### src/rtl/sandbox_link_pkg.sv
// Shared types and constants for the sandbox host link layer.
package sandbox_link_pkg;

    localparam int unsigned FRAME_BYTES            = 5;
    localparam int unsigned DEFAULT_TIMEOUT_CYCLES = 1000000;

    typedef enum logic [1:0] {
        RX_IDLE,
        RX_COLLECT,
        RX_HOLD,
        RX_RELEASE
    } rx_state_t;

    typedef enum logic {
        TX_IDLE,
        TX_SEND
    } tx_state_t;

endpackage

### src/rtl/sandbox_frame_tx.sv
// Reply path: transmitData rise detect, {status, outputData} snapshot and
// 5-byte valid/ready serializer.
module sandbox_frame_tx
    import sandbox_link_pkg::*;
(
    input  logic        i_clk,
    input  logic        i_rst,
    input  logic        i_transmit,
    input  logic [7:0]  i_status,
    input  logic [31:0] i_output_data,
    input  logic        i_ready,
    output logic        o_valid,
    output logic [7:0]  o_byte,
    output logic        o_collision
);

    tx_state_t   r_state;
    logic        r_prev;
    logic [39:0] r_shift;
    logic [2:0]  r_idx;
    logic        r_valid;
    logic        r_collision;
    logic        w_rise;

    assign w_rise      = i_transmit & ~r_prev;
    assign o_valid     = r_valid;
    assign o_byte      = r_shift[39:32];
    assign o_collision = r_collision;

    always_ff @(posedge i_clk) begin
        if (i_rst) begin
            r_state     <= TX_IDLE;
            r_prev      <= 1'b0;
            r_shift     <= '0;
            r_idx       <= '0;
            r_valid     <= 1'b0;
            r_collision <= 1'b0;
        end else begin
            r_prev      <= i_transmit;
            r_collision <= 1'b0;
            case (r_state)
                TX_IDLE: begin
                    if (w_rise) begin
                        r_shift <= {i_status, i_output_data};
                        r_idx   <= '0;
                        r_valid <= 1'b1;
                        r_state <= TX_SEND;
                    end
                end
                TX_SEND: begin
                    // A rise while busy never touches the snapshot in flight.
                    if (w_rise) begin
                        r_collision <= 1'b1;
                    end
                    if (r_valid && i_ready) begin
                        r_shift <= {r_shift[31:0], 8'h00};
                        if (r_idx == 3'(FRAME_BYTES - 1)) begin
                            r_idx   <= '0;
                            r_valid <= 1'b0;
                            r_state <= TX_IDLE;
                        end else begin
                            r_idx <= r_idx + 3'd1;
                        end
                    end
                end
                default: r_state <= TX_IDLE;
            endcase
        end
    end

endmodule

### src/rtl/sandbox_link_controller.sv
// Host-side link layer: assembles 5-byte host frames for the sandbox and
// hands reply serialization to sandbox_frame_tx.
module sandbox_link_controller
    import sandbox_link_pkg::*;
#(
    parameter int unsigned TIMEOUT_CYCLES = DEFAULT_TIMEOUT_CYCLES,
    parameter int unsigned TIMEOUT_W      = $clog2(TIMEOUT_CYCLES + 1)
) (
    input  logic        masterClock,
    input  logic        reset,
    input  logic        rxByteValid,
    input  logic [7:0]  rxByte,
    input  logic        txByteReady,
    output logic        txByteValid,
    output logic [7:0]  txByte,
    output logic        dataReceived,
    output logic [7:0]  control,
    output logic [31:0] inputData,
    input  logic        clearDR,
    input  logic        transmitData,
    input  logic [7:0]  status,
    input  logic [31:0] outputData,
    output logic        frameError,
    output logic        rxOverrun,
    output logic        txCollision
);

    rx_state_t            r_rx_state;
    logic [2:0]           r_count;
    logic [TIMEOUT_W-1:0] r_gap;
    logic [7:0]           r_control;
    logic [31:0]          r_input_data;
    logic                 r_data_received;
    logic                 r_frame_error;
    logic                 r_rx_overrun;

    assign control      = r_control;
    assign inputData    = r_input_data;
    assign dataReceived = r_data_received;
    assign frameError   = r_frame_error;
    assign rxOverrun    = r_rx_overrun;

    always_ff @(posedge masterClock) begin
        if (reset) begin
            r_rx_state      <= RX_IDLE;
            r_count         <= '0;
            r_gap           <= '0;
            r_control       <= '0;
            r_input_data    <= '0;
            r_data_received <= 1'b0;
            r_frame_error   <= 1'b0;
            r_rx_overrun    <= 1'b0;
        end else begin
            r_frame_error <= 1'b0;
            r_rx_overrun  <= 1'b0;
            case (r_rx_state)
                RX_IDLE: begin
                    if (rxByteValid) begin
                        r_control  <= rxByte;
                        r_count    <= 3'd1;
                        r_gap      <= '0;
                        r_rx_state <= RX_COLLECT;
                    end
                end
                RX_COLLECT: begin
                    // An arriving byte takes priority over an expiring gap.
                    if (rxByteValid) begin
                        r_input_data <= {r_input_data[23:0], rxByte};
                        r_gap        <= '0;
                        if (r_count == 3'(FRAME_BYTES - 1)) begin
                            r_count         <= '0;
                            r_data_received <= 1'b1;
                            r_rx_state      <= RX_HOLD;
                        end else begin
                            r_count <= r_count + 3'd1;
                        end
                    end else if (r_gap == TIMEOUT_W'(TIMEOUT_CYCLES - 1)) begin
                        r_frame_error <= 1'b1;
                        r_count       <= '0;
                        r_gap         <= '0;
                        r_rx_state    <= RX_IDLE;
                    end else begin
                        r_gap <= r_gap + 1'b1;
                    end
                end
                RX_HOLD: begin
                    if (rxByteValid) begin
                        r_rx_overrun <= 1'b1;
                    end
                    if (clearDR) begin
                        r_data_received <= 1'b0;
                        r_rx_state      <= RX_RELEASE;
                    end
                end
                RX_RELEASE: begin
                    if (rxByteValid) begin
                        r_rx_overrun <= 1'b1;
                    end
                    if (!clearDR) begin
                        r_rx_state <= RX_IDLE;
                    end
                end
                default: r_rx_state <= RX_IDLE;
            endcase
        end
    end

    sandbox_frame_tx u_frame_tx (
        .i_clk         (masterClock),
        .i_rst         (reset),
        .i_transmit    (transmitData),
        .i_status      (status),
        .i_output_data (outputData),
        .i_ready       (txByteReady),
        .o_valid       (txByteValid),
        .o_byte        (txByte),
        .o_collision   (txCollision)
    );

endmodule

### config.mk
export PLATFORM = ihp-sg13g2
export DESIGN_NAME = sandbox_link_controller
export DESIGN_NICKNAME = d
export VERILOG_FILES = /design/src/rtl/sandbox_link_pkg.sv /design/src/rtl/sandbox_frame_tx.sv /design/src/rtl/sandbox_link_controller.sv
export SDC_FILE = /design/constraint.sdc
export NUM_CORES = 1
export LEC_CHECK = 0
export ABC_AREA = 1
export BUFFER_PORTS_ARGS = -buffer_cell sg13g2_buf_2
export CAP_MARGIN = 20
export CELL_PAD_IN_SITES_DETAIL_PLACEMENT = 1
export CELL_PAD_IN_SITES_GLOBAL_PLACEMENT = 2
export CORE_MARGIN = 24
export CORE_UTILIZATION = 33
export DETAILED_ROUTE_END_ITERATION = 7
export PLACE_DENSITY_LB_ADDON = 0.1
export SYNTH_ARGS = -nofsm -noshare
export SYNTH_HDL_FRONTEND = slang
export SYNTH_HIERARCHICAL = 1
export SYNTH_SLANG_ARGS = --single-unit
export TNS_END_PERCENT = 5
### constraint.sdc
create_clock -name masterClock -period 1.2 [get_ports masterClock]
set_input_delay 0.12 -clock masterClock [delete_from_list [all_inputs] [get_ports masterClock]]
set_output_delay 0.12 -clock masterClock [all_outputs]
set_load 0.005 [all_outputs]
==> summary.txt <==
Layout
  • Ant. Diodes: 0
  • Post-route insts no fill: 1062
  • Final net count: 1105
  • Share of layout cells above drive strength 1: 0.208
  • Area Growth Syn to Fin: 41.9%
  • Most common library cell in the layout ignoring fill and taps: buf_2
  • Most frequent cells in the layout: 124 x buf_2, 116 x nand2_1, 115 x tiehi

Floorplan
  • Initial core utilization: 0.337
  • Well Taps: 0
  • Placeable Area: 0.0308 sq mm
  • FP Rows: 46
  • Die X: 225 um
  • Die area: 0.0508 sq mm
  • Io pins: 107
  • Die Span Y: 225 um

Routing
  • First drt pass iteration count: 4
  • DR vias: 5358
  • Vias per Instance: 5.05
  • Antenna Nets Post-Route: 0
  • DRC Markers: 0
  • Routed length per instance: 23.2 um
  • Wirelength, routed: 24600 um
  • DRT iter0 DRCs: 142

Critical path
  • CP max FO: 4
  • WP data required: 1.43 ns
  • Largest delay share family, worst path: simple AND/OR/NAND/NOR gates
  • Max incr delay on CP: 0.20 ns
  • Crit path cell chain: nor2b_2, nand2_2, nor2_2, nand4_1, buf_2, nor3_2, inv_1, nor2_2, a21oi_1, nor3_2
  • Critical Path Start Type: flip-flop
  • Crit path DAT: 1.50 ns
  • Classification of the worst setup path: reg -> reg
  • Worst setup EP type: flip-flop
  • Critical path's slowest cell: dfrbpq_2
  • Buf/Inv on CP: 2

Placement
  • Port buffer count: 106
  • Placed cells: 969
  • Gp weighted congestion: 0.520
  • HPWL Detailed: 19300 um

Global route
  • Vias in the first global route: 5871
  • First-pass GRT wire length: 38400 um
  • Global route overflow: 0
  • Tot GR Track Use: 0.0649
  • Largest net degree at the start of global routing: 17
  • Initial antenna violation count: 0

Power and ir drop
  • Static leakage: 0.990 uW
  • Maximum vdd drop: 0.0162 V
  • Power per cell area: 895 mW/mm^2

Synthesis
  • Yosys cell types: 28
  • YS warnings: 4
  • Sequential share of the synthesized area: 0.543
  • Mean Syn Cell Area: 15.3 sq um
  • Mapped Cells: 678
  • Yosys reg bits: 115
  • Netlist Area Pre-Place: 0.0104 sq mm

Timing
  • Final Worst Setup Slack: -0.0725 ns
  • TNS Setup: -0.301 ns
  • # setup viols final: 7
  • Peak Freq: 786 MHz
  • Final hold slack: 0.0488 ns
  • Fin crit share: 1.06
  • Pins over their slew limit: 0
  • Max-fanout violation count: 1
  • RSZ-0062 raised after global routing: true
  • Worst-Margin Slew: 0.241 ns
  • Final hold violations: 0
  • Worst slew margin: 0.904
  • Final min period: 1.27 ns
  • Setup Skew: 0.00560 ns

Flow run
  • Max Cap Viol: 0

Outcome
  • Failing checks: max-fanout violations, negative setup slack
  • Outcome: finished, violations left

Hold path
  • Hold/Removal Path Class: in -> reg

Clock network
  • Clock Path Buffers: 3
  • CTS buffer count: 49
  • Worst-path clk slew: 0.02 ns
  • Clock latency on the worst-skew pair: 0.37 ns
  • Clk root buf: buf_8
  • CTS tree: done
  • H-tree lvl count: 5
  • CTS sink count: 115
synth_stat cells (all sizes together):
library cell	n	share of area
a221oi	4	0.0056
nand3	13	0.011
buf	42	0.039
nor3	16	0.015
xnor2	3	0.0042
inv	62	0.034
a22oi	1	0.0010
o21ai	49	0.043
a21oi	98	0.086
nor4	4	0.0042
nand2b	36	0.031
and3	1	0.0012
nand4	4	0.0042
dfrbpq	115	0.54
nor2	27	0.020
tiehi	2	0.0014
nand2	129	0.093
and2	1	0.00087
nor2b	71	0.062
state kept, by name, indices dropped and copies added (netlist names):
signal / cells
u_frame_tx/o_collision: 1
r_count: 3
u_frame_tx/o_valid: 1
u_frame_tx/r_idx: 3
dataReceived: 1
rxOverrun: 1
inputData: 32
r_gap: 20
r_rx_state: 2
control: 8
frameError: 1
u_frame_tx/r_prev: 1
u_frame_tx/r_shift: 40
u_frame_tx/r_state: 1
stage by stage:
stage	instance area (sq um)	power (uW)	util	setup slack, ns
3_5_place_dp	12600	7630	0.411	-0.124
6_report	14700	13200	0.478	-0.0725
2_1_floorplan	11200	6870	-	-0.0224
5_1_grt	14700	13800	0.478	-0.205
3_3_place_gp	12600	7580	0.411	-0.0207
4_1_cts	14700	13300	0.476	-0.0827
routing by layer:
layer | GRT usage | wire [um] | vias up
Metal5 | 0 | 3 | -
Metal1 | - | - | 2935
Metal3 | 0.0959 | 9820 | 46
Metal2 | 0.172 | 14500 | 2375
Metal4 | 0 | 253 | 2
worst reg2reg max path, stage by stage (launching register included):
cell	delay, ns
dfrbpq_2	0.20
nor2b_2	0.12
nand2_2	0.06
nor2_2	0.06
nand4_1	0.11
buf_2	0.13
nor3_2	0.13
inv_1	0.09
nor2_2	0.07
a21oi_1	0.08
nor3_2	0.09
power by group:
part | switching [uW] | internal (uW)
clock | 1560 | 3970
combinational | 936 | 728
sequential | 185 | 5810
final timing paths:
kind         slack [ns]        from  depth (start not counted)      endpoint
max               -0.07    r_gap[8]                         10     r_gap[16]
min                0.05     clearDR                          4  dataReceived
max reg2reg       -0.07    r_gap[8]                         10     r_gap[16]
min reg2reg        0.29  control[4]                          2    control[4]
logic make-up after synthesis:
logic type / after synthesis / share of synthesized area
AOI/OAI and AO/OA: 152 / 0.135
xor gates and xnor gates: 3 / 0.00419
buffers and inverters: 104 / 0.0727
DFF: 115 / 0.543
other: 2 / 0.00140
and+or+nand+nor: 302 / 0.244
cell type report:
class	count	area, sq um
fillers	2194	16100
flip-flops and latches	115	5650
multi-input cells	457	4060
repair buffers	251	2270
clock buffers	49	1500
tie cells	115	835
inverters	62	356
clock inverters	13	70.8
timing repair:
| action | CTS | global route |
|---|---|---|
| hold buffers | 19 | 0 |
| endpoints found under the setup margin | 16 | 49 |
| pin swaps | 10 | 8 |
| setup buffers | 10 | 2 |
| endpoints found under the hold margin | 28 | 0 |
| resized for setup | 17 | 18 |
Note: power is estimated with default switching activity, not from simulation.
